The PDK used here is ASAP7 with modified .lib files: the timing, capacitance and power values were changed, while the .lef, .gds and wire RC files are unchanged. All results below are for the modified .lib, and differ from what the original PDK gives.

`config.mk`:
```
export PLATFORM = asap7
export DESIGN_NAME = key_event_queue
export DESIGN_NICKNAME = d
export VERILOG_FILES = /design/src/rtl/key_event_queue.sv
export SDC_FILE = /design/constraint.sdc
export NUM_CORES = 1
export LEC_CHECK = 0
export BUFFER_PORTS_ARGS = -buffer_cell BUFx3_ASAP7_75t_R
export CORE_MARGIN = 0.75
export CORE_UTILIZATION = 45
export CORNER = TC
export CTS_BUF_LIST = BUFx16f_ASAP7_75t_R
export DETAILED_ROUTE_END_ITERATION = 8
export SYNTH_ARGS = -nofsm -noshare
export SYNTH_HDL_FRONTEND = slang
export SYNTH_SLANG_ARGS = --single-unit
export TC_NLDM_LIB_FILES = /design/modified/asap7sc7p5t_AO_RVT_TT_nldm_211120.lib /design/modified/asap7sc7p5t_INVBUF_RVT_TT_nldm_220122.lib /design/modified/asap7sc7p5t_OA_RVT_TT_nldm_211120.lib /design/modified/asap7sc7p5t_SIMPLE_RVT_TT_nldm_211120.lib /design/modified/asap7sc7p5t_SEQ_RVT_TT_nldm_220123.lib
```
`constraint.sdc`:
```
# times in ps, capacitances in fF
create_clock -name clk -period 800 [get_ports clk]
set_clock_uncertainty 10 [all_clocks]
set_input_delay 80 -clock clk [delete_from_list [all_inputs] [get_ports clk]]
set_output_delay 80 -clock clk [all_outputs]
set_load 2 [all_outputs]
```
`src/rtl/key_event_queue.sv`:
```
// key_event_queue
//   Converts the debounced key level vector into discrete press events. Each
//   event is a 4-bit key code plus a repeat flag. Events are queued in a
//   show-ahead FIFO and read through a valid/ready handshake. Optional
//   hold-to-repeat, and a sticky overflow flag that is set when an event is
//   dropped.
//
// Ports
//   clk         in   system clock
//   RST         in   asynchronous reset, active-high
//   key_deb     in   debounced key levels, bit i = 1 while key i is held
//   evt_ready   in   consumer accepts the head event this cycle
//   clr_ovf     in   clears the overflow flag
//   evt_valid   out  FIFO not empty
//   evt_code    out  key index of the head event
//   evt_repeat  out  head event is an auto-repeat (0 = fresh press)
//   overflow    out  sticky: one or more events were dropped
//   fill        out  current FIFO occupancy
module key_event_queue #(
    parameter int NKEYS      = 16,
    parameter int DEPTH      = 4,
    parameter int REPEAT_DLY = 0,
    parameter int REPEAT_PER = 1,
    localparam int CODE_W    = $clog2(NKEYS),
    localparam int FILL_W    = $clog2(DEPTH + 1)
) (
    input  logic              clk,
    input  logic              RST,
    input  logic [NKEYS-1:0]  key_deb,
    input  logic              evt_ready,
    input  logic              clr_ovf,
    output logic              evt_valid,
    output logic [CODE_W-1:0] evt_code,
    output logic              evt_repeat,
    output logic              overflow,
    output logic [FILL_W-1:0] fill
);

    localparam int   PTR_W  = $clog2(DEPTH);
    localparam int   CNT_W  = (REPEAT_DLY > 1) ? $clog2(REPEAT_DLY + 1) : 1;
    localparam bit   RPT_EN = (REPEAT_DLY > 0);
    localparam logic [CNT_W-1:0]  DLY_C  = CNT_W'(REPEAT_DLY);
    localparam logic [CNT_W-1:0]  RLD_C  = CNT_W'(REPEAT_DLY - REPEAT_PER);
    localparam logic [FILL_W-1:0] FULL_C = FILL_W'(DEPTH);

    // state registers
    logic              init_q;
    logic [NKEYS-1:0]  key_q,  key_d;
    logic [NKEYS-1:0]  pend_q, pend_d;
    logic [CODE_W:0]   mem_q [DEPTH];
    logic [PTR_W-1:0]  wptr_q, wptr_d;
    logic [PTR_W-1:0]  rptr_q, rptr_d;
    logic [FILL_W-1:0] fill_q, fill_d;
    logic              ovf_q,  ovf_d;
    logic              trk_vld_q,  trk_vld_d;
    logic [CODE_W-1:0] trk_code_q, trk_code_d;
    logic [CNT_W-1:0]  cnt_q,  cnt_d;

    // combinational helpers
    logic [NKEYS-1:0]  rise;
    logic [NKEYS-1:0]  cand;
    logic [NKEYS-1:0]  sel;
    logic              press_vld;
    logic [CODE_W-1:0] press_code;
    logic [CNT_W-1:0]  cnt_inc;
    logic              rpt_tick;
    logic              push_req;
    logic [CODE_W:0]   push_data;
    logic              pop;
    logic              full;
    logic              push_ok;
    logic              drop;

    assign evt_valid  = (fill_q != '0);
    assign evt_code   = mem_q[rptr_q][CODE_W-1:0];
    assign evt_repeat = mem_q[rptr_q][CODE_W];
    assign overflow   = ovf_q;
    assign fill       = fill_q;

    assign cnt_inc = cnt_q + 1'b1;

    // Lowest-index pending press is served first; one press per cycle.
    always_comb begin
        rise       = init_q ? '0 : (key_deb & ~key_q);
        cand       = pend_q | rise;
        press_vld  = ~init_q & (cand != '0);
        press_code = '0;
        for (int i = NKEYS - 1; i >= 0; i--) begin
            if (cand[i]) press_code = CODE_W'(i);
        end
        sel = press_vld ? (NKEYS'(1) << press_code) : '0;
    end

    // The counter reaches REPEAT_DLY on the same edge that pushes the repeat,
    // so repeats land exactly REPEAT_DLY cycles after the press push.
    assign rpt_tick = RPT_EN & ~init_q & trk_vld_q & key_deb[trk_code_q]
                    & (cnt_inc == DLY_C);

    // A fresh press takes priority over a repeat tick in the same cycle.
    assign push_req  = press_vld | rpt_tick;
    assign push_data = press_vld ? {1'b0, press_code} : {1'b1, trk_code_q};

    assign pop     = evt_valid & evt_ready;
    assign full    = (fill_q == FULL_C);
    assign push_ok = push_req & (~full | pop);
    assign drop    = push_req & full & ~pop;

    always_comb begin
        key_d      = key_deb;
        pend_d     = init_q ? pend_q : (cand & ~sel);
        wptr_d     = push_ok ? wptr_q + 1'b1 : wptr_q;
        rptr_d     = pop ? rptr_q + 1'b1 : rptr_q;
        fill_d     = fill_q;
        ovf_d      = ovf_q;
        trk_vld_d  = trk_vld_q;
        trk_code_d = trk_code_q;
        cnt_d      = cnt_q;

        case ({push_ok, pop})
            2'b10:   fill_d = fill_q + 1'b1;
            2'b01:   fill_d = fill_q - 1'b1;
            default: fill_d = fill_q;
        endcase

        // set beats clear
        if (drop)         ovf_d = 1'b1;
        else if (clr_ovf) ovf_d = 1'b0;

        if (RPT_EN && !init_q) begin
            if (press_vld) begin
                trk_vld_d  = 1'b1;
                trk_code_d = press_code;
                cnt_d      = '0;
            end else if (trk_vld_q) begin
                if (!key_deb[trk_code_q]) trk_vld_d = 1'b0;
                else if (rpt_tick)        cnt_d     = RLD_C;
                else                      cnt_d     = cnt_inc;
            end
        end
    end

    always_ff @(posedge clk or posedge RST) begin
        if (RST) begin
            init_q     <= 1'b1;
            key_q      <= '0;
            pend_q     <= '0;
            wptr_q     <= '0;
            rptr_q     <= '0;
            fill_q     <= '0;
            ovf_q      <= 1'b0;
            trk_vld_q  <= 1'b0;
            trk_code_q <= '0;
            cnt_q      <= '0;
            for (int i = 0; i < DEPTH; i++) mem_q[i] <= '0;
        end else begin
            // first clock after reset only samples the keys
            init_q     <= 1'b0;
            key_q      <= key_d;
            pend_q     <= pend_d;
            wptr_q     <= wptr_d;
            rptr_q     <= rptr_d;
            fill_q     <= fill_d;
            ovf_q      <= ovf_d;
            trk_vld_q  <= trk_vld_d;
            trk_code_q <= trk_code_d;
            cnt_q      <= cnt_d;
            if (push_ok) mem_q[wptr_q] <= push_data;
        end
    end

endmodule
```
`asap7_excerpts/config.mk`:
```
# Some lines of asap7/config.mk
# A value set with ?= is a default, which the design's own settings replace.
export DONT_USE_CELLS          = *x1p*_ASAP7* *xp*_ASAP7*
export DONT_USE_CELLS          += SDF* ICG*
export PLACE_DENSITY ?= 0.60
export MIN_ROUTING_LAYER       ?= M2
export MIN_CLK_ROUTING_LAYER   ?= M4
export MAX_ROUTING_LAYER       ?= M7
```
`asap7_excerpts/tech.lef`:
```
# Some lines of asap7/lef/asap7_tech_1x_201209.lef
LAYER M2
  TYPE ROUTING ;
  DIRECTION HORIZONTAL ;
  WIDTH 0.018 ;
  PITCH 0.045 0.036 ;
END M2
LAYER M3
  TYPE ROUTING ;
  DIRECTION VERTICAL ;
  PITCH 0.036 ;
  WIDTH 0.018 ;
END M3
LAYER M4
  TYPE ROUTING ;
  DIRECTION HORIZONTAL ;
  PITCH 0.048 ;
  WIDTH 0.024 ;
END M4
LAYER M5
  TYPE ROUTING ;
  DIRECTION VERTICAL ;
  PITCH 0.048 ;
  WIDTH 0.024 ;
END M5
LAYER M6
  TYPE ROUTING ;
  DIRECTION HORIZONTAL ;
  PITCH 0.064 ;
  WIDTH 0.032 ;
END M6
LAYER M7
  TYPE ROUTING ;
  DIRECTION VERTICAL ;
  PITCH 0.064 ;
  WIDTH 0.032 ;
  TYPE ROUTING ;
  DIRECTION VERTICAL ;
END M7
# Some lines of asap7/lef/asap7sc7p5t_28_R_1x_220121a.lef
SITE asap7sc7p5t
  CLASS CORE ;
  SIZE 0.054 BY 0.270 ;
END asap7sc7p5t
```
`asap7_excerpts/setRC.tcl`:
```
# Some lines of asap7/setRC.tcl
# Resistance in kohm and capacitance in fF, per um of wire. Final timing uses extracted values instead.
set_layer_rc -layer M2 -resistance 4.62311E-02 -capacitance 1.84542E-01
set_layer_rc -layer M3 -resistance 3.63251E-02 -capacitance 1.53955E-01
set_layer_rc -layer M4 -resistance 2.03083E-02 -capacitance 1.89434E-01
set_layer_rc -layer M5 -resistance 1.93005E-02 -capacitance 1.71593E-01
set_layer_rc -layer M6 -resistance 1.18619E-02 -capacitance 1.76146E-01
set_layer_rc -layer M7 -resistance 1.25311E-02 -capacitance 1.47030E-01
set_wire_rc -signal -resistance 3.23151E-02 -capacitance 1.73323E-01
set_wire_rc -clock -resistance 5.13971E-02 -capacitance 1.44549E-01
```
`asap7_excerpts/modified/cells.lib`:
```
/* modified .lib: these are not the original PDK's values */
/* An excerpt, not the whole library; the values are the modified ones that the flow read. It holds,
   for a selection of cell families, the type with the most instances after synthesis (run 1). It
   also covers part of the worst setup path after layout (run 1). Delay tables are given for some
   arcs of that path, cut to the rows and columns near its slews and loads. Where several tables fit
   an arc's edges, the slowest sets its delay; tables that set no delay on this path are left out.
   Further tables are examples, with their first few index points only. Units and nominal
   conditions, the same in each file, are given once. Other cells, attributes and tables are
   omitted. */
/* /design/modified/asap7sc7p5t_AO_RVT_TT_nldm_211120.lib (modified) */
library (asap7sc7p5t_AO_RVT_TT_nldm_211120) {
  delay_model : table_lookup;
  capacitive_load_unit (1,ff);
  leakage_power_unit : "1pW";
  time_unit : "1ps";
  voltage_unit : "1V";
  input_threshold_pct_fall : 50;
  input_threshold_pct_rise : 50;
  nom_voltage : 0.7;
  output_threshold_pct_fall : 50;
  output_threshold_pct_rise : 50;
  slew_lower_threshold_pct_fall : 10;
  slew_lower_threshold_pct_rise : 10;
  slew_upper_threshold_pct_fall : 90;
  slew_upper_threshold_pct_rise : 90;
  lu_table_template (delay_template_7x7_x1) {
    variable_1 : input_net_transition;
    variable_2 : total_output_net_capacitance;
  }
  cell (AO21x2_ASAP7_75t_R) {
    area : 0.10206;
    leakage_power () {
      value : 162.652;
    }
    pin (Y) {
      direction : output;
      function : "(A1 * A2) + (B)";
      timing () {
        related_pin : "A1";
        timing_sense : positive_unate;
        timing_type : combinational;
        cell_rise (delay_template_7x7_x1) {
          index_1 ("5, 10, 20");
          index_2 ("1.44, 2.88");
          values ( \
            "14.6046, 17.2397", \
            "15.4297, 18.0601", \
            "17.0337, 19.651" \
          );
        }
      }
    }
    pin (A1) {
      direction : input;
      capacitance : 0.60641;
    }
    pin (A2) {
      direction : input;
      capacitance : 0.623262;
    }
    pin (B) {
      direction : input;
      capacitance : 0.623966;
    }
  }
}
/* /design/modified/asap7sc7p5t_INVBUF_RVT_TT_nldm_220122.lib (modified) */
library (asap7sc7p5t_INVBUF_RVT_TT_nldm_211120) {
  lu_table_template (delay_template_7x7_x1) {
    variable_1 : input_net_transition;
    variable_2 : total_output_net_capacitance;
  }
  cell (BUFx3_ASAP7_75t_R) {
    area : 0.08748;
    pin (Y) {
      direction : output;
      function : "A";
      timing () {
        related_pin : "A";
        timing_sense : positive_unate;
        timing_type : combinational;
        cell_fall (delay_template_7x7_x1) {
          index_1 ("20, 40");
          index_2 ("46.08, 92.16");
          values ( \
            "92.4253, 156.379", \
            "100.716, 164.655" \
          );
        }
      }
    }
    pin (A) {
      direction : input;
      capacitance : 0.925497;
    }
  }
  cell (BUFx6f_ASAP7_75t_R) {
    area : 0.1458;
    leakage_power () {
      value : 360.159;
    }
    pin (Y) {
      direction : output;
      function : "A";
    }
    pin (A) {
      direction : input;
      capacitance : 1.76822;
    }
  }
  cell (INVx1_ASAP7_75t_R) {
    area : 0.04374;
    leakage_power () {
      value : 49.1124;
    }
    pin (Y) {
      direction : output;
      function : "!A";
      timing () {
        related_pin : "A";
        timing_sense : negative_unate;
        timing_type : combinational;
        cell_rise (delay_template_7x7_x1) {
          index_1 ("5, 10");
          index_2 ("0.72, 1.44, 2.88");
          values ( \
            "9.04837, 12.892, 20.4039", \
            "11.3962, 15.2168, 22.6799" \
          );
        }
      }
    }
    pin (A) {
      direction : input;
      capacitance : 0.712917;
    }
  }
}
/* /design/modified/asap7sc7p5t_OA_RVT_TT_nldm_211120.lib (modified) */
library (asap7sc7p5t_OA_RVT_TT_nldm_211120) {
  lu_table_template (delay_template_7x7_x1) {
    variable_1 : input_net_transition;
    variable_2 : total_output_net_capacitance;
  }
  cell (OA211x2_ASAP7_75t_R) {
    area : 0.11664;
    leakage_power () {
      value : 148.939;
    }
    pin (Y) {
      direction : output;
      function : "(A1 * B * C) + (A2 * B * C)";
    }
    pin (A1) {
      direction : input;
      capacitance : 0.536901;
    }
    pin (A2) {
      direction : input;
      capacitance : 0.568599;
    }
    pin (B) {
      direction : input;
      capacitance : 0.433193;
    }
    pin (C) {
      direction : input;
      capacitance : 0.444899;
    }
  }
  cell (OA22x2_ASAP7_75t_R) {
    area : 0.1458;
    pin (Y) {
      direction : output;
      function : "(A1 * B1) + (A1 * B2) + (A2 * B1) + (A2 * B2)";
      timing () {
        related_pin : "B1";
        timing_sense : positive_unate;
        timing_type : combinational;
        when : "(A1 * A2 * !B2)";
        cell_fall (delay_template_7x7_x1) {
          index_1 ("10, 20, 40");
          index_2 ("1.44, 2.88, 5.76");
          values ( \
            "35.274, 39.8277, 47.2634", \
            "38.6199, 43.1528, 50.6218", \
            "45.0389, 49.6984, 57.0407" \
          );
        }
      }
      timing () {
        related_pin : "B1";
        timing_sense : positive_unate;
        timing_type : combinational;
        when : "(A1 * !A2 * !B2)";
        cell_fall (delay_template_7x7_x1) {
          index_1 ("10, 20, 40");
          index_2 ("1.44, 2.88");
          values ( \
            "35.3411, 40.0932", \
            "38.6908, 43.4357", \
            "45.1211, 49.8874" \
          );
        }
      }
    }
    pin (A1) {
      direction : input;
      capacitance : 0.601959;
    }
    pin (A2) {
      direction : input;
      capacitance : 0.644449;
    }
    pin (B1) {
      direction : input;
      capacitance : 0.550167;
    }
    pin (B2) {
      direction : input;
      capacitance : 0.610125;
    }
  }
}
/* /design/modified/asap7sc7p5t_SIMPLE_RVT_TT_nldm_211120.lib (modified) */
library (asap7sc7p5t_SIMPLE_RVT_TT_nldm_211120) {
  lu_table_template (delay_template_7x7_x1) {
    variable_1 : input_net_transition;
    variable_2 : total_output_net_capacitance;
  }
  power_lut_template (power_template_7x7_x1) {
    variable_1 : input_transition_time;
    variable_2 : total_output_net_capacitance;
  }
  cell (AND3x1_ASAP7_75t_R) {
    area : 0.08748;
    leakage_power () {
      value : 64.4864;
    }
    pin (Y) {
      direction : output;
      function : "(A * B * C)";
      timing () {
        related_pin : "A";
        timing_sense : positive_unate;
        timing_type : combinational;
        cell_rise (delay_template_7x7_x1) {
          index_1 ("5, 10, 20");
          index_2 ("0.72, 1.44");
          values ( \
            "18.8368, 22.0896", \
            "19.9511, 23.2447", \
            "22.416, 25.6148" \
          );
        }
      }
      internal_power () {
        related_pin : "C";
        rise_power (power_template_7x7_x1) {
          index_1 ("5, 10, 20");
          index_2 ("0.72, 1.44, 2.88");
          values ( \
            "0.100957, 0.105361, 0.110095", \
            "0.0976374, 0.10184, 0.106601", \
            "0.092743, 0.0965556, 0.0989209" \
          );
        }
      }
    }
    pin (A) {
      direction : input;
      capacitance : 0.660526;
    }
    pin (B) {
      direction : input;
      capacitance : 0.619377;
    }
    pin (C) {
      direction : input;
      capacitance : 0.618565;
    }
  }
  cell (NAND2x1_ASAP7_75t_R) {
    area : 0.08748;
    leakage_power () {
      value : 48.3548;
    }
    pin (Y) {
      direction : output;
      function : "(!A) + (!B)";
    }
    pin (A) {
      direction : input;
      capacitance : 1.43577;
    }
    pin (B) {
      direction : input;
      capacitance : 1.43598;
    }
  }
  cell (NAND3x1_ASAP7_75t_R) {
    area : 0.16038;
    pin (Y) {
      direction : output;
      function : "(!A) + (!B) + (!C)";
      timing () {
        related_pin : "B";
        timing_sense : negative_unate;
        timing_type : combinational;
        cell_rise (delay_template_7x7_x1) {
          index_1 ("160, 320");
          index_2 ("1.44, 2.88");
          values ( \
            "59.4643, 72.8579", \
            "84.1355, 102.823" \
          );
        }
      }
    }
    pin (A) {
      direction : input;
      capacitance : 1.87569;
    }
    pin (B) {
      direction : input;
      capacitance : 1.82748;
    }
    pin (C) {
      direction : input;
      capacitance : 1.7516;
    }
  }
  cell (NOR2x1_ASAP7_75t_R) {
    area : 0.08748;
    leakage_power () {
      value : 61.5471;
    }
    pin (Y) {
      direction : output;
      function : "(!A * !B)";
      timing () {
        related_pin : "A";
        timing_sense : negative_unate;
        timing_type : combinational;
        cell_rise (delay_template_7x7_x1) {
          index_1 ("5, 10, 20");
          index_2 ("0.72, 1.44");
          values ( \
            "7.97669, 10.388", \
            "9.26898, 11.6994", \
            "11.3208, 14.0251" \
          );
        }
      }
      internal_power () {
        related_pin : "B";
        rise_power (power_template_7x7_x1) {
          index_1 ("5, 10, 20");
          index_2 ("0.72, 1.44, 2.88");
          values ( \
            "0.39458, 0.402313, 0.40787", \
            "0.38207, 0.393969, 0.39727", \
            "0.373481, 0.379821, 0.386866" \
          );
        }
      }
    }
    pin (A) {
      direction : input;
      capacitance : 1.21165;
    }
    pin (B) {
      direction : input;
      capacitance : 1.23079;
    }
  }
  cell (OR4x1_ASAP7_75t_R) {
    area : 0.10206;
    leakage_power () {
      value : 43.5252;
    }
    pin (Y) {
      direction : output;
      function : "(A) + (B) + (C) + (D)";
      timing () {
        related_pin : "A";
        timing_sense : positive_unate;
        timing_type : combinational;
        cell_rise (delay_template_7x7_x1) {
          index_1 ("5, 10, 20");
          index_2 ("0.72, 1.44");
          values ( \
            "15.1161, 18.5497", \
            "17.0144, 20.4317", \
            "20.2791, 23.6984" \
          );
        }
      }
    }
    pin (A) {
      direction : input;
      capacitance : 0.643869;
    }
    pin (B) {
      direction : input;
      capacitance : 0.596003;
    }
    pin (C) {
      direction : input;
      capacitance : 0.591599;
    }
    pin (D) {
      direction : input;
      capacitance : 0.612611;
    }
  }
  cell (TIEHIx1_ASAP7_75t_R) {
    area : 0.04374;
    leakage_power () {
      value : 0.771613;
    }
    pin (H) {
      direction : output;
      function : "1";
    }
  }
  cell (XNOR2x2_ASAP7_75t_R) {
    area : 0.16038;
    leakage_power () {
      value : 120.634;
    }
    pin (Y) {
      direction : output;
      function : "(A * B) + (!A * !B)";
      timing () {
        related_pin : "A";
        timing_sense : positive_unate;
        timing_type : combinational;
        when : "B";
        cell_rise (delay_template_7x7_x1) {
          index_1 ("5, 10");
          index_2 ("1.44, 2.88, 5.76");
          values ( \
            "25.0254, 29.2488, 36.5017", \
            "26.3449, 30.5677, 37.8221" \
          );
        }
      }
    }
    pin (A) {
      direction : input;
      capacitance : 1.44926;
    }
    pin (B) {
      direction : input;
      capacitance : 1.40112;
    }
  }
}
/* /design/modified/asap7sc7p5t_SEQ_RVT_TT_nldm_220123.lib (modified) */
library (asap7sc7p5t_SEQ_RVT_TT_nldm_220123) {
  lu_table_template (delay_template_7x7) {
    variable_1 : input_net_transition;
    variable_2 : total_output_net_capacitance;
  }
  power_lut_template (passive_power_template_7x1) {
    variable_1 : input_transition_time;
  }
  cell (DFFASRHQNx1_ASAP7_75t_R) {
    area : 0.37908;
    leakage_power () {
      value : 222.187;
    }
    pin (QN) {
      direction : output;
      function : "IQN";
      timing () {
        related_pin : "CLK";
        timing_sense : non_unate;
        timing_type : rising_edge;
        cell_fall (delay_template_7x7) {
          index_1 ("10, 20");
          index_2 ("0.72, 1.44");
          values ( \
            "56.1889, 62.2522", \
            "59.6806, 65.7456" \
          );
        }
      }
    }
    pin (CLK) {
      direction : input;
      capacitance : 0.555479;
      internal_power () {
        when : "(!D * !RESETN * !SETN * !QN)";
        rise_power (passive_power_template_7x1) {
          index_1 ("5, 10, 20");
          values ( \
            "0.411202, 0.406726, 0.399211" \
          );
        }
      }
    }
    pin (D) {
      direction : input;
      capacitance : 0.674015;
    }
    pin (RESETN) {
      direction : input;
      capacitance : 0.887748;
    }
    pin (SETN) {
      direction : input;
      capacitance : 1.29534;
    }
    ff (IQN,IQNN) {
      clear : "!SETN";
      clocked_on : "CLK";
      next_state : "!D";
      preset : "!RESETN";
    }
  }
}
```
The following results are with the modified .lib, not the original.
# Yosys cells after proc, flatten, opt, wreduce, memory -nomap -nowiden

Cells that the tools add are included.

Register bits: 61
Bits in latches: 0
Bits in writable memories: 0
ROM bits: 0
Input port bits: 20
Output and inout port bits: 10
Logic and storage cells: 71
Memories: 0

$add $sub $neg: 4
$mul: 0
Div/mod/pow operators: 0
$lt $le $gt $ge: 3
Equality and inequality tests: 3
Shift operators: 1
Multiplexer cells: 28
Bitwise operators: 16
Reduce and logical (&&, ||, !) cells: 5

Operator list:

| kind                                                                          | number |
|---|---|
| 4-bit 2-to-1 mux                                                              | 16 |
| 16-bit AND                                                                    | 2 |
| 16-bit 2-to-1 mux                                                             | 2 |
| 16-bit NOT                                                                    | 2 |
| 20-bit bitwise mux                                                            | 1 |
| 5-bit 2-to-1 mux                                                              | 4 |
| 16-bit OR                                                                     | 1 |
| 16-bit nonzero test                                                           | 1 |
| 1-bit by 4-bit << shifter with 16-bit output (first input constant)           | 1 |
| 5-bit binary-select mux with 2-bit select                                     | 1 |
| 5-bit demux with 2-bit select                                                 | 1 |
| 3-bit greater-or-equal comparator (second input constant)                     | 2 |
| 2-bit NOT with 3-bit output                                                   | 2 |
| 3-bit one-hot mux with 2 select lines                                         | 1 |
| 1-bit AND                                                                     | 5 |
| 2-bit by 1-bit adder with 2-bit output (second input constant)                | 2 |
| 2-bit nonzero test                                                            | 2 |
| 3-bit by 1-bit adder with 3-bit output (second input constant)                | 1 |
| 3-bit equality test (second input constant)                                   | 1 |
| 3-bit by 1-bit less-than comparator with 1-bit output (second input constant) | 1 |
| 1-bit NOT                                                                     | 3 |
| 3-bit nonzero test                                                            | 1 |
| 3-bit by 1-bit subtractor with 3-bit output (second input constant)           | 1 |
| 2-bit by 1-bit equality test with 1-bit output (second input constant)        | 1 |
| other kinds (4)                                                               | 5 |

# Longest topological paths before layout

Gate-level depths: netlist (run 1).

Depth in word-level cells: 24
Gate-level depth with buffers: 9
Depth with buffers taken out: 6

# Worst setup path after synthesis (run 1)

Ideal clock, no wire load.

Kind: register -> register
Start: register init_q
End: register mem_q[10] (netlist bit)
Setup time: 19.2 ps
Arrival time: 363.8 ps
Required time: 770.8 ps
Path slack: 407.0 ps
Stages on the path, launching flop included: 9
Period minus slack after synthesis: 393.0 ps
Cells stage by stage: DFFASRHQNx1 -> BUFx6f -> AND3x2 -> OR4x1 -> OR4x1 -> OA211x2 -> BUFx6f -> NOR2x1 -> AO21x2

Word-level cells in the longest chain between the ends: 20
Elaborated cells on any way between the ends: 24

Ends and longest elaborated chain:

| element                        | line | source |
|---|---|---|
| start: declaration             | 47   | `logic init_q;` |
| start signal: assignment       | 144  | `init_q <= 1'b1;` |
| start signal: assignment       | 157  | `init_q <= 1'b0;` |
| 16-bit 2-to-1 mux              | 84   | `rise = init_q ? '0 : (key_deb & ~key_q);` |
| 16-bit OR                      | 85   | `cand = pend_q \| rise;` |
| 4-bit 2-to-1 mux (16 in a row) | 89   | `if (cand[i]) press_code = CODE_W'(i);` |
| 5-bit 2-to-1 mux               | 101  | `assign push_data = press_vld ? {1'b0, press_code} : {1'b1, trk_code_q};` |
| 20-bit bitwise mux             | 167  | `if (push_ok) mem_q[wptr_q] <= push_data;` |
| end signal: indexed assignment | 167  |  |
| end: declaration               | 50   | `logic [CODE_W:0] mem_q [DEPTH];` |

Parallel ways exist; a longest one is shown, timed or not.
A chain may end at the register's enable or synchronous reset.

# Final worst setup path (run 1)

Start: register init_q
End: register pend_q[6]

Word-level cells in the longest chain between the ends: 22
Elaborated cells on any way between the ends: 25

Ends and longest elaborated chain:

| element                                      | line | source |
|---|---|---|
| 16-bit 2-to-1 mux                            | 84   |  |
| 16-bit OR                                    | 85   |  |
| 4-bit 2-to-1 mux (16 in a row)               | 89   |  |
| 1-bit by 4-bit << shifter with 16-bit output | 91   | `sel = press_vld ? (NKEYS'(1) << press_code) : '0;` |
| 16-bit 2-to-1 mux                            | 91   |  |
| 16-bit NOT                                   | 110  | `pend_d = init_q ? pend_q : (cand & ~sel);` |
| 16-bit AND                                   | 110  |  |
| end signal: assignment                       | 159  | `pend_q <= pend_d;` |
| end: declaration                             | 49   | `logic [NKEYS-1:0] pend_q, pend_d;` |

Parallel ways exist; a longest one is shown, timed or not.

# Use of the excerpt's cells after synthesis (run 1)

Instances and area:

| cell                          | number | area (µm²) |
|---|---|---|
| DFFASRHQNx1                   | 61     | 23.124 |
| INVx1                         | 39     | 1.706 |
| NOR2x1                        | 33     | 2.887 |
| AND3x1                        | 24     | 2.100 |
| NAND2x1                       | 17     | 1.487 |
| AO21x2                        | 16     | 1.633 |
| NAND3x1                       | 13     | 2.085 |
| OA211x2                       | 13     | 1.516 |
| OR4x1                         | 13     | 1.327 |
| OA22x2                        | 8      | 1.166 |
| BUFx6f                        | 6      | 0.875 |
| XNOR2x2                       | 3      | 0.481 |
| TIEHIx1                       | 1      | 0.044 |
| types not in the excerpt (23) | 82     | 9.127 |
| all cells                     | 329    | 49.557 |

# Worst setup path after layout (run 1), arc by arc

With extracted wires. A load is pins plus wire; the timer also models wire resistance, so a delay can differ from the table's value at that load.

Kind: register -> register
Clock arrival at the launching flip-flop: 70.3 ps

Arc by arc:

| cell        | arc       | edges        | input wire delay (ps) | slew at the input (ps) | fanout | load (fF) | arc delay (ps) |
|---|---|---|---|---|---|---|---|
| DFFASRHQNx1 | CLK to QN | rise to fall | 0.0                   | 14.1                   | 1      | 0.95      | 59.6 |
| BUFx3       | A to Y    | fall to fall | 0.1                   | 23.9                   | 40     | 48.79     | 79.6 |
| NAND3x1     | B to Y    | fall to rise | 31.0                  | 189.8                  | 2      | 2.32      | 72.8 |
| NAND2x1     | B to Y    | rise to fall | 0.2                   | 74.1                   | 3      | 2.36      | 29.5 |
| OA211x2     | A2 to Y   | fall to fall | 0.2                   | 36.7                   | 2      | 1.92      | 55.0 |
| OA22x2      | B1 to Y   | fall to fall | 0.2                   | 22.2                   | 3      | 2.74      | 43.6 |
| OA33x2      | B1 to Y   | fall to fall | 0.3                   | 22.1                   | 3      | 2.80      | 57.9 |
| OA22x2      | B1 to Y   | fall to fall | 0.3                   | 28.5                   | 1      | 0.78      | 39.2 |

Arrival time: 539.7 ps
Required time: 850.3 ps
Path slack: 310.6 ps

The following results are with the modified .lib, not the original.
==> impl_metrics.toml, run 1 <==
[run_status]
outcome = "finished clean"

[route]
drc = 0
routed_wl_um = 901
ant_nets = 0
wl_m4_um = 48
drt-pass1-iter-count = 4
wl_per_cell_um = 1.80
drt-initial-drc-count = 88
vias = 3415
dr_wl_m3_um = 435
drt-m2-wl_um = 392
via_per_inst = 6.83

[power_and_ir_drop]
p_int_w = 0.000300
powerDensity_nw_per_um2 = 7490
p_sw_w = 0.000140
power_frac_seq_pct = 40.6
peakVddDrop_uv = 2910
clkPwrFrac_pct = 29.4
p_leak_nw = 32.8
switching_share_pct = 31.8
pwr-share-comb_pct = 30.0

[timing]
setup_violations = 0
hold_viol = 0
period_minus_slack_ps = 489
drv_slew = 0
slew_headroom_pct = 26.4
rsz0062_at_grt = "no"
tns_ps = 0
tightest_slew_ps = 236
timing.fmax_mhz = 2040
period_share_pct = 61.2

[yosys]
yosysWarnings = 1
ys_seq_elements = 61
ys_seq_area_share_pct = 46.7
synth_area_sq_um = 49.6
async_reset_ff_share_pct = 100
ys_types = 36
syn_inst = 329
synth_flop_cell = "DFFASRHQNx1"
syn-mean-instance-area_sq_um = 0.151

[layout]
n_antenna_cell = 0
fin_util_pct = 54.8
fin_nets = 439
drive_above_1_share_pct = 28.8
final_cell_mix = "DFFASRHQNx1 (61), TIEHIx1 (61), INVx1 (39)"
areaGrowthSynthToFinish_pct = 18.8
stdcell_count = 500

[cts]
clock_latency_ps = 71
cts_tree = "done"
holdBufCountCts = 0
cts_inserted_buffers = 9
cts_resized = 0
cts_root_buf = "BUFx16f"
cts_setup_buffers = 0
clock_sinks = 61
htreeDepth = 3
clk_pin_slew_ps = 14
ctsLongestPathBuffers = 2

[floorplanning]
die_x_um = 12.0
start_util_pct = 46.1
dieArea_sq_um = 144
design.portCount = 30
die-height_um = 12.0
coreArea_sq_um = 107
placementRows = 38

[place]
dp_hpwl_um = 657
gp_congestion = 0.550
dp_cells = 484
numPortBuffers = 29

[setup_path]
critPathCaptureType = "register"
cp_common_cell = "OA22x2"
critPathMaxStageDelay_ps = 80
path_cells = "BUFx3 -> NAND3x1 -> NAND2x1 -> OA211x2 -> OA22x2 -> OA33x2 -> OA22x2"
crit_type = "register to register"
cp_slowest_cell = "BUFx3"
critPathLaunchType = "register"
path_max_fanout = 40
required_ps = 850
cpLargestDelayFamily = "compound AO/OA/AOI/OAI gates"
cp-startpoint = "init_q$_DFF_PP1_"
crit-reg2reg-launch = "init_q$_DFF_PP1_"
crit_buf_inv = 1
cp_data_arrival_time_ps = 540

[worst_hold_path]
hp-class = "input pin to register"
hp-start = "key_deb[11]"

[run]
max_cap_viol_count = 0

[grt]
grt_pass1_wl_mm = 1.49
first_global_vias = 3094
grt_use_total_pct = 7.99
grt_remaining_overflow = 0
grt_start_max_net_pins = 45
power groups by stage:
| stage | logic (W) | clock network (W) | registers (W) |
|---|---|---|---|
| after global routing | 0.000138 | 0.000134 | 0.000181 |
| after floorplan | 0.000120 | 0 | 0.000174 |
| final | 0.000132 | 0.000129 | 0.000179 |
| after global placement | 0.000132 | 0 | 0.000181 |
| after CTS | 0.000133 | 0.000130 | 0.000179 |
| after detailed placement | 0.000132 | 0 | 0.000182 |
flip-flops by register name, summed over array words and instances, names as in the netlist:
| signal | cells |
|---|---|
| fill | 3 |
| init_q | 1 |
| key_q | 16 |
| mem_q | 20 |
| overflow | 1 |
| pend_q | 16 |
| rptr_q | 2 |
| wptr_q | 2 |
cell type report:
class                   count  area (sq um)
fillers                   584          48.6
flip-flops and latches     61          23.1
multi-input cells         215          23.1
clock buffers               9          2.89
repair buffers             31          2.71
tie cells                  62          2.71
well taps                  76          2.22
inverters                  39          1.74
clock inverters             7         0.408
cell usage after synthesis (2+ instances only):
cell type	number	share of area, %
AND2x2	11	1.9
AND3x1	24	4.2
AND4x1	9	1.9
AO211x2	3	1.4
AO21x1	16	2.8
AO21x2	16	3.3
AOI21x1	3	0.71
BUFx2	4	0.59
BUFx6f	6	1.8
DFFASRHQNx1	61	47
INVx1	39	3.4
NAND2x1	17	3.0
NAND3x1	13	4.2
NOR2x1	33	5.8
OA211x2	13	3.1
OA21x2	11	2.3
OA22x2	8	2.4
OA31x2	2	0.88
OA33x2	2	0.59
OAI22x1	2	0.59
OR2x2	3	0.53
OR3x1	5	0.88
OR4x1	13	2.7
XNOR2x2	3	0.97
through the flow:
stage                     total power, W  area, sq um  setup WS [ps]  hold WS, ps
final                           0.000441         58.9            311         3.45
after global routing            0.000453         58.9            302         4.36
after CTS                       0.000442         58.9            326         5.04
after detailed placement        0.000314         55.6            329         52.9
after global placement          0.000313         55.6            335         52.3
after floorplan                 0.000294         52.2            339         49.0
metal layers:
metal / part of all wire (%) / vias to the layer above / track usage [%]
M4: 5.3 / 30 / 1.88
M2: 44 / 1969 / 19.7
M7: 0 / - / 0
M5: 2.3 / 2 / 2.59
M6: 0.22 / 0 / 0
M3: 48 / 148 / 15.1
M1: - / 1266 / -
worst register-to-register path, stage by stage, from the launching register on:
cell and delay (ps):
DFFASRHQNx1 60, BUFx3 80, NAND3x1 104, NAND2x1 30, OA211x2 55, OA22x2 44, OA33x2 58, OA22x2 40
path summary, 6_finish.rpt:
check | end | slack [ps] | cells after the start
worst max-delay path | pend_q[6]$_DFFE_PP0N_ | 311 | 7
worst min-delay path | key_q[11]$_DFF_PP0_ | 3 | 1
worst max register to register | pend_q[6]$_DFFE_PP0N_ | 311 | 7
worst min register to register | mem_q[19]$_DFFE_PP0P_ | 52 | 1
max in group asynchronous | pend_q[7]$_DFFE_PP0N_ | 607 | 3
min in group asynchronous | fill[2]$_DFFE_PP0P_ | 19 | 2
logic make-up (layout without fill, tap and decap cells):
family	count (synthesis)	count (layout)	share of synthesized area, %
buf+inv	51	86	6.56
compound gates	79	79	18.9
xor+xnor	4	4	1.32
simple gates	132	132	26.4
other cells	2	62	0.177
flops	61	61	46.7
Power figures use the tool's default switching activity.
==> run 2: changes to the inputs <==
--- a/config.mk
+++ b/config.mk
@@ -5,12 +5,14 @@
 export SDC_FILE = /design/constraint.sdc
 export NUM_CORES = 1
 export LEC_CHECK = 0
+export ABC_AREA = 1
 export BUFFER_PORTS_ARGS = -buffer_cell BUFx3_ASAP7_75t_R
 export CORE_MARGIN = 0.75
 export CORE_UTILIZATION = 45
 export CORNER = TC
 export CTS_BUF_LIST = BUFx16f_ASAP7_75t_R
 export DETAILED_ROUTE_END_ITERATION = 8
+export PLACE_DENSITY = 0.67
 export SYNTH_ARGS = -nofsm -noshare
 export SYNTH_HDL_FRONTEND = slang
 export SYNTH_SLANG_ARGS = --single-unit
==> constraint.sdc (replaced) <==
# times in ps, capacitances in fF
create_clock -name clk -period 450 [get_ports clk]
set_clock_uncertainty 10 [all_clocks]
set_input_delay 45 -clock clk [delete_from_list [all_inputs] [get_ports clk]]
set_output_delay 45 -clock clk [all_outputs]
set_load 2 [all_outputs]
The following results are with the modified .lib, not the original.
==> impl_metrics.toml, run 2 <==
[layout]
fin_util_pct = 59.1
stdcell_count = 507
regMostFlops = "mem_q"
drive_above_1_share_pct = 31.3
fin_nets = 450
final_cell_mix = "DFFASRHQNx1 (61), TIEHIx1 (61), INVx1 (48)"
n_antenna_cell = 0
stdcell_area_sq_um = 56.7
top_regs = "mem_q: 20 flops, key_q: 16 flops, pend_q: 16 flops"
largest_register_ffs = 20
areaGrowthSynthToFinish_pct = 27.9

[yosys]
synth_largest_area_cell = "DFFASRHQNx1"
synth_commonest_cells = "DFFASRHQNx1 (61), INVx1 (49), AO21x1 (44), NOR2x1 (31), AND2x2 (26)"
ys_seq_area_share_pct = 52.1
yosysTopAreaCellShare_pct = 52.1
syn_inst = 303
synth_area_sq_um = 44.4
synth_flop_cell = "DFFASRHQNx1"
ys_types = 27
yosysWarnings = 1
synth_area_leaders = "DFFASRHQNx1 (52%), AO21x1 (8.7%), AOI21x1 (6.3%), NOR2x1 (6.1%), AND2x2 (5.1%)"
syn-mean-instance-area_sq_um = 0.146
yosysMostFrequentCell = "DFFASRHQNx1"
async_reset_ff_share_pct = 100
ys_seq_elements = 61

[power_and_ir_drop]
peakVddDrop_uv = 5910
p_int_w = 0.000590
switching_share_pct = 32.6
p_leak_nw = 32.6
pwr-share-comb_pct = 36.7
power_frac_seq_pct = 36.4
clkPwrFrac_pct = 26.9
powerDensity_nw_per_um2 = 15400
p_sw_w = 0.000285

[setup_path]
cpLargestDelayFamily = "simple AND/OR/NAND/NOR gates"
crit_type = "register to register"
critPathLaunchType = "register"
path_cells = "BUFx6f -> AND2x2 -> AO21x1 -> INVx1 -> AND3x4 -> AO21x1 -> AND2x4 -> INVx3 -> NOR2x1 -> OR2x6 -> AND3x1 -> NOR2x1 -> INVx2"
cp_data_arrival_time_ps = 461
crit_buf_inv = 4
required_ps = 487
critPathMaxStageDelay_ps = 96
critPathCaptureType = "register"
path_max_fanout = 10
cp_slowest_cell = "DFFASRHQNx1"

[timing]
tightest_slew_ps = 176
slew_headroom_pct = 45.0
period_minus_slack_ps = 424
whs_ps = 8.02
setup_violations = 0
period_share_pct = 94.3
timing.fmax_mhz = 2360
hold_viol = 0
rsz0062_at_grt = "no"
drv_slew = 0
tns_ps = 0

[route]
dr_wl_m3_um = 408
wl_per_cell_um = 1.46
wl_m4_um = 37
drc = 0
drt-m2-wl_um = 268
vias = 2868
ant_nets = 0
drt-initial-drc-count = 47
via_per_inst = 5.66
drt-pass1-iter-count = 2
routed_wl_um = 741

[place]
dp_hpwl_um = 544
gp_congestion = 0.523
place_area_sq_um = 50.9
dp_cells = 458
numPortBuffers = 29

[cts]
cts_root_buf = "BUFx16f"
cts_setup_buffers = 0
clk_pin_slew_ps = 14
ctsLongestPathBuffers = 2
clock_latency_ps = 69
cts_inserted_buffers = 9
cts_tree = "done"
htreeDepth = 3
clock_sinks = 61

[floorplanning]
die_x_um = 11.4
die-height_um = 11.4
start_util_pct = 46.2
design.portCount = 30
dieArea_sq_um = 131
coreArea_sq_um = 96.1
placementRows = 36

[grt]
grt_use_total_pct = 7.52
grt_pass1_wl_mm = 1.30
grt_remaining_overflow = 0
grt_start_max_net_pins = 39
first_global_vias = 2878

[run_status]
outcome = "finished clean"

[worst_hold_path]
hp-class = "input pin to async pin"

[run]
max_cap_viol_count = 0
==> run 2: final cells by class <==
| cell class | instances | area (sq um) |
|---|---|---|
| Timing Repair Buffer | 65 | 5.26 |
| Sequential cell | 61 | 23.1 |
| Clock buffer | 9 | 2.89 |
| Multi-Input combinational cell | 179 | 17.8 |
| Tap cell | 72 | 2.10 |
| Tie cell | 62 | 2.71 |
| Fill cell | 522 | 39.3 |
| Inverter | 52 | 2.36 |
| Clock inverter | 7 | 0.510 |
==> run 2: timing repair <==
item	CTS	global route
hold endpoints to repair	17	0
hold buffers	33	0
gates resized for setup	0	0
==> run 2: metrics by stage <==
step,total power [W],setup slack (ps)
3_5_place_dp,0.000641,30.0
6_report,0.000874,25.6
2_1_floorplan,0.000599,24.0
4_1_cts,0.000879,23.0
3_3_place_gp,0.000639,32.5
5_1_grt,0.000902,6.46
==> run 2: cells by family after synthesis <==
kind of cell	after synthesis	share of synthesized area, %
xor gates and xnor gates	6	2.17
and+or+nand+nor	92	19.5
AOI/OAI and AO/OA	81	18.4
DFF	61	52.1
buffers and inverters	61	7.59
other	2	0.197
==> run 2: path summary, 6_finish.rpt <==
kind                                        from                    end  slack, ps  cells after the start
min                                          RST   overflow$_DFFE_PP0P_          8                      2
max in group asynchronous                    RST  pend_q[5]$_DFFE_PP0N_        282                      3
min reg2reg                pend_q[0]$_DFFE_PP0N_  pend_q[0]$_DFFE_PP0N_         50                      1
max reg2reg                     init_q$_DFF_PP1_    fill[2]$_DFFE_PP0P_         26                     13
max                             init_q$_DFF_PP1_    fill[2]$_DFFE_PP0P_         26                     13
min in group clk                         clr_ovf   overflow$_DFFE_PP0P_         15                      4
==> run 2: per-layer routing <==
| layer | track usage, % | vias up | part of all wire (%) |
|---|---|---|---|
| M1 | - | 1145 | - |
| M2 | 15.4 | 1596 | 36 |
| M3 | 16.3 | 93 | 55 |
| M4 | 2.20 | 34 | 5.0 |
| M5 | 2.90 | 0 | 3.6 |
| M6 | 0 | 0 | 0 |
| M7 | 0 | - | 0 |
==> run 2: power groups by stage <==
stage | sequential, W | combinational (W) | clock, W
2_1_floorplan | 0.000320 | 0.000279 | 0
3_3_place_gp | 0.000323 | 0.000317 | 0
3_5_place_dp | 0.000323 | 0.000318 | 0
4_1_cts | 0.000319 | 0.000324 | 0.000236
5_1_grt | 0.000321 | 0.000338 | 0.000242
6_report | 0.000318 | 0.000321 | 0.000235
==> run 3: changes to the inputs <==
--- a/config.mk
+++ b/config.mk
@@ -7,12 +7,15 @@
 export LEC_CHECK = 0
 export ABC_AREA = 1
 export BUFFER_PORTS_ARGS = -buffer_cell BUFx3_ASAP7_75t_R
+export CELL_PAD_IN_SITES_DETAIL_PLACEMENT = 0
+export CELL_PAD_IN_SITES_GLOBAL_PLACEMENT = 1
 export CORE_MARGIN = 0.75
-export CORE_UTILIZATION = 45
+export CORE_UTILIZATION = 44
 export CORNER = TC
 export CTS_BUF_LIST = BUFx16f_ASAP7_75t_R
+export CTS_CLUSTER_SIZE = 14
 export DETAILED_ROUTE_END_ITERATION = 8
-export PLACE_DENSITY = 0.67
+export PLACE_DENSITY_LB_ADDON = 0.1
 export SYNTH_ARGS = -nofsm -noshare
 export SYNTH_HDL_FRONTEND = slang
 export SYNTH_SLANG_ARGS = --single-unit
The following results are with the modified .lib, not the original.
==> impl_metrics.toml, run 3 (synthesized netlist as in run 2, its figures left out) <==
[timing]
tightest_slew_ps = 202
rsz0062_at_grt = "no"
period_minus_slack_ps = 421
drv_slew = 0
slew_headroom_pct = 36.8
period_share_pct = 93.6
tns_ps = 0
timing.fmax_mhz = 2380
hold_viol = 0
whs_ps = 12.5
setup_violations = 0

[floorplanning]
coreArea_sq_um = 97.1
design.portCount = 30
start_util_pct = 45.7
die_x_um = 11.5
die-height_um = 11.5
dieArea_sq_um = 133
placementRows = 36

[route]
ant_nets = 0
drt-pass1-iter-count = 2
routed_wl_um = 738
wl_m4_um = 30
vias = 2852
dr_wl_m3_um = 389
wl_per_cell_um = 1.46
drt-initial-drc-count = 89
drc = 0
via_per_inst = 5.65
drt-m2-wl_um = 293

[worst_hold_path]
hp-class = "input pin to async pin"

[setup_path]
crit_type = "register to register"
cp-startpoint = "init_q$_DFF_PP1_"
critPathCaptureType = "register"
required_ps = 487
critPathLaunchType = "register"
crit-reg2reg-launch = "init_q$_DFF_PP1_"
path_max_fanout = 13
cp_data_arrival_time_ps = 458

[layout]
final_cell_mix = "DFFASRHQNx1 (61), TIEHIx1 (61), INVx1 (49)"
top_regs = "mem_q: 20 flops, key_q: 16 flops, pend_q: 16 flops"
stdcell_count = 505
fin_nets = 449
regMostFlops = "mem_q"
nFillCells = 562
largest_register_ffs = 20
areaGrowthSynthToFinish_pct = 27.3
drive_above_1_share_pct = 30.7
n_antenna_cell = 0

[run_status]
outcome = "finished clean"

[place]
dp_hpwl_um = 520
numPortBuffers = 29
dp_cells = 457
gp_congestion = 0.543

[cts]
cts_tree = "done"
cts_setup_buffers = 0
clk_pin_slew_ps = 15
ctsLongestPathBuffers = 2
clock_latency_ps = 69
htreeDepth = 3
clock_sinks = 61
cts_inserted_buffers = 9
cts_root_buf = "BUFx16f"

[run]
max_cap_viol_count = 0

[grt]
grt_use_total_pct = 7.35
grt_start_max_net_pins = 44
grt_remaining_overflow = 0
grt_pass1_wl_mm = 1.26
first_global_vias = 2835

[power_and_ir_drop]
powerDensity_nw_per_um2 = 15300
peakVddDrop_uv = 5870
p_leak_nw = 32.2
==> run 3: cell count changes in the layout (fill, tap and decap cells not counted) <==
cell    before  now
INVx4        3    2
INVx3        3    2
INVx1       48   49
BUFx6f       1    0
==> run 3: cell type report <==
cell class,instances,area [sq um],share of cell area [%]
Multi-Input combinational cell,179,17.8,31.5
Clock buffer,9,2.89,5.11
Inverter,52,2.36,4.18
Sequential cell,61,23.1,41.0
Clock inverter,6,0.394,0.697
Timing Repair Buffer,64,5.12,9.06
Tap cell,72,2.10,3.72
Tie cell,62,2.71,4.80
==> run 3: report_power, final <==
part | switching (W) | internal, W | total, W | leakage, nW
Clock | 0.0000915 | 0.000138 | 0.000230 | 4.42
Combinational | 0.000157 | 0.000158 | 0.000315 | 19.5
Sequential | 0.0000325 | 0.000289 | 0.000322 | 8.29
Total | 0.000281 | 0.000586 | 0.000867 | 32.2
==> run 3: path summary, 6_finish.rpt <==
kind                       depth (start not counted)                     end  slack [ps]
setup / recovery                                  14     fill[2]$_DFFE_PP0P_          29
max in group asynchronous                          3  pend_q[14]$_DFFE_PP0N_         281
hold reg to reg                                    1    mem_q[4]$_DFFE_PP0P_          50
min in group clk                                   4    overflow$_DFFE_PP0P_          16
hold / removal                                     2      key_q[0]$_DFF_PP0_          12
setup reg to reg                                  14     fill[2]$_DFFE_PP0P_          29
==> run 3: what timing repair did <==
action,in CTS,in global routing
resized for setup,0,0
hold buffers,33,0
endpoints found under the hold margin,17,0
setup endpoints to repair,0,0
==> run 3: per-stage QoR <==
| stage | utilization [%] | total power (W) | instance area (sq um) | setup slack [ps] |
|---|---|---|---|---|
| finish | 58.2 | 0.000867 | 56.5 | 29.0 |
| global route | 58.2 | 0.000894 | 56.5 | 13.8 |
| CTS | 58.2 | 0.000871 | 56.5 | 27.4 |
| detailed placement | 52.3 | 0.000638 | 50.8 | 34.0 |
| global placement | 52.3 | 0.000638 | 50.8 | 40.3 |
| floorplan | - | 0.000599 | 47.0 | 24.0 |
==> run 3: worst max-delay path, stage by stage (launching register included) <==
cell and delay (ps):
DFFASRHQNx1 80, BUFx3 54, AND2x2 26, AO21x1 17, INVx1 19, AND2x2 23
AND2x4 17, AO21x1 19, AND2x4 22, INVx3 13, NOR2x1 19, OR2x6 32
AND3x1 24, NOR2x1 11, INVx2 10
==> run 3: layer usage <==
layer / vias to the layer above / share of wire, % / GRT usage [%]
M1: 1142 / - / -
M4: 32 / 4.1 / 1.82
M7: - / 0 / 0
M2: 1605 / 40 / 16.1
M3: 73 / 53 / 15.4
M6: 0 / 0 / 0
M5: 0 / 3.4 / 2.64
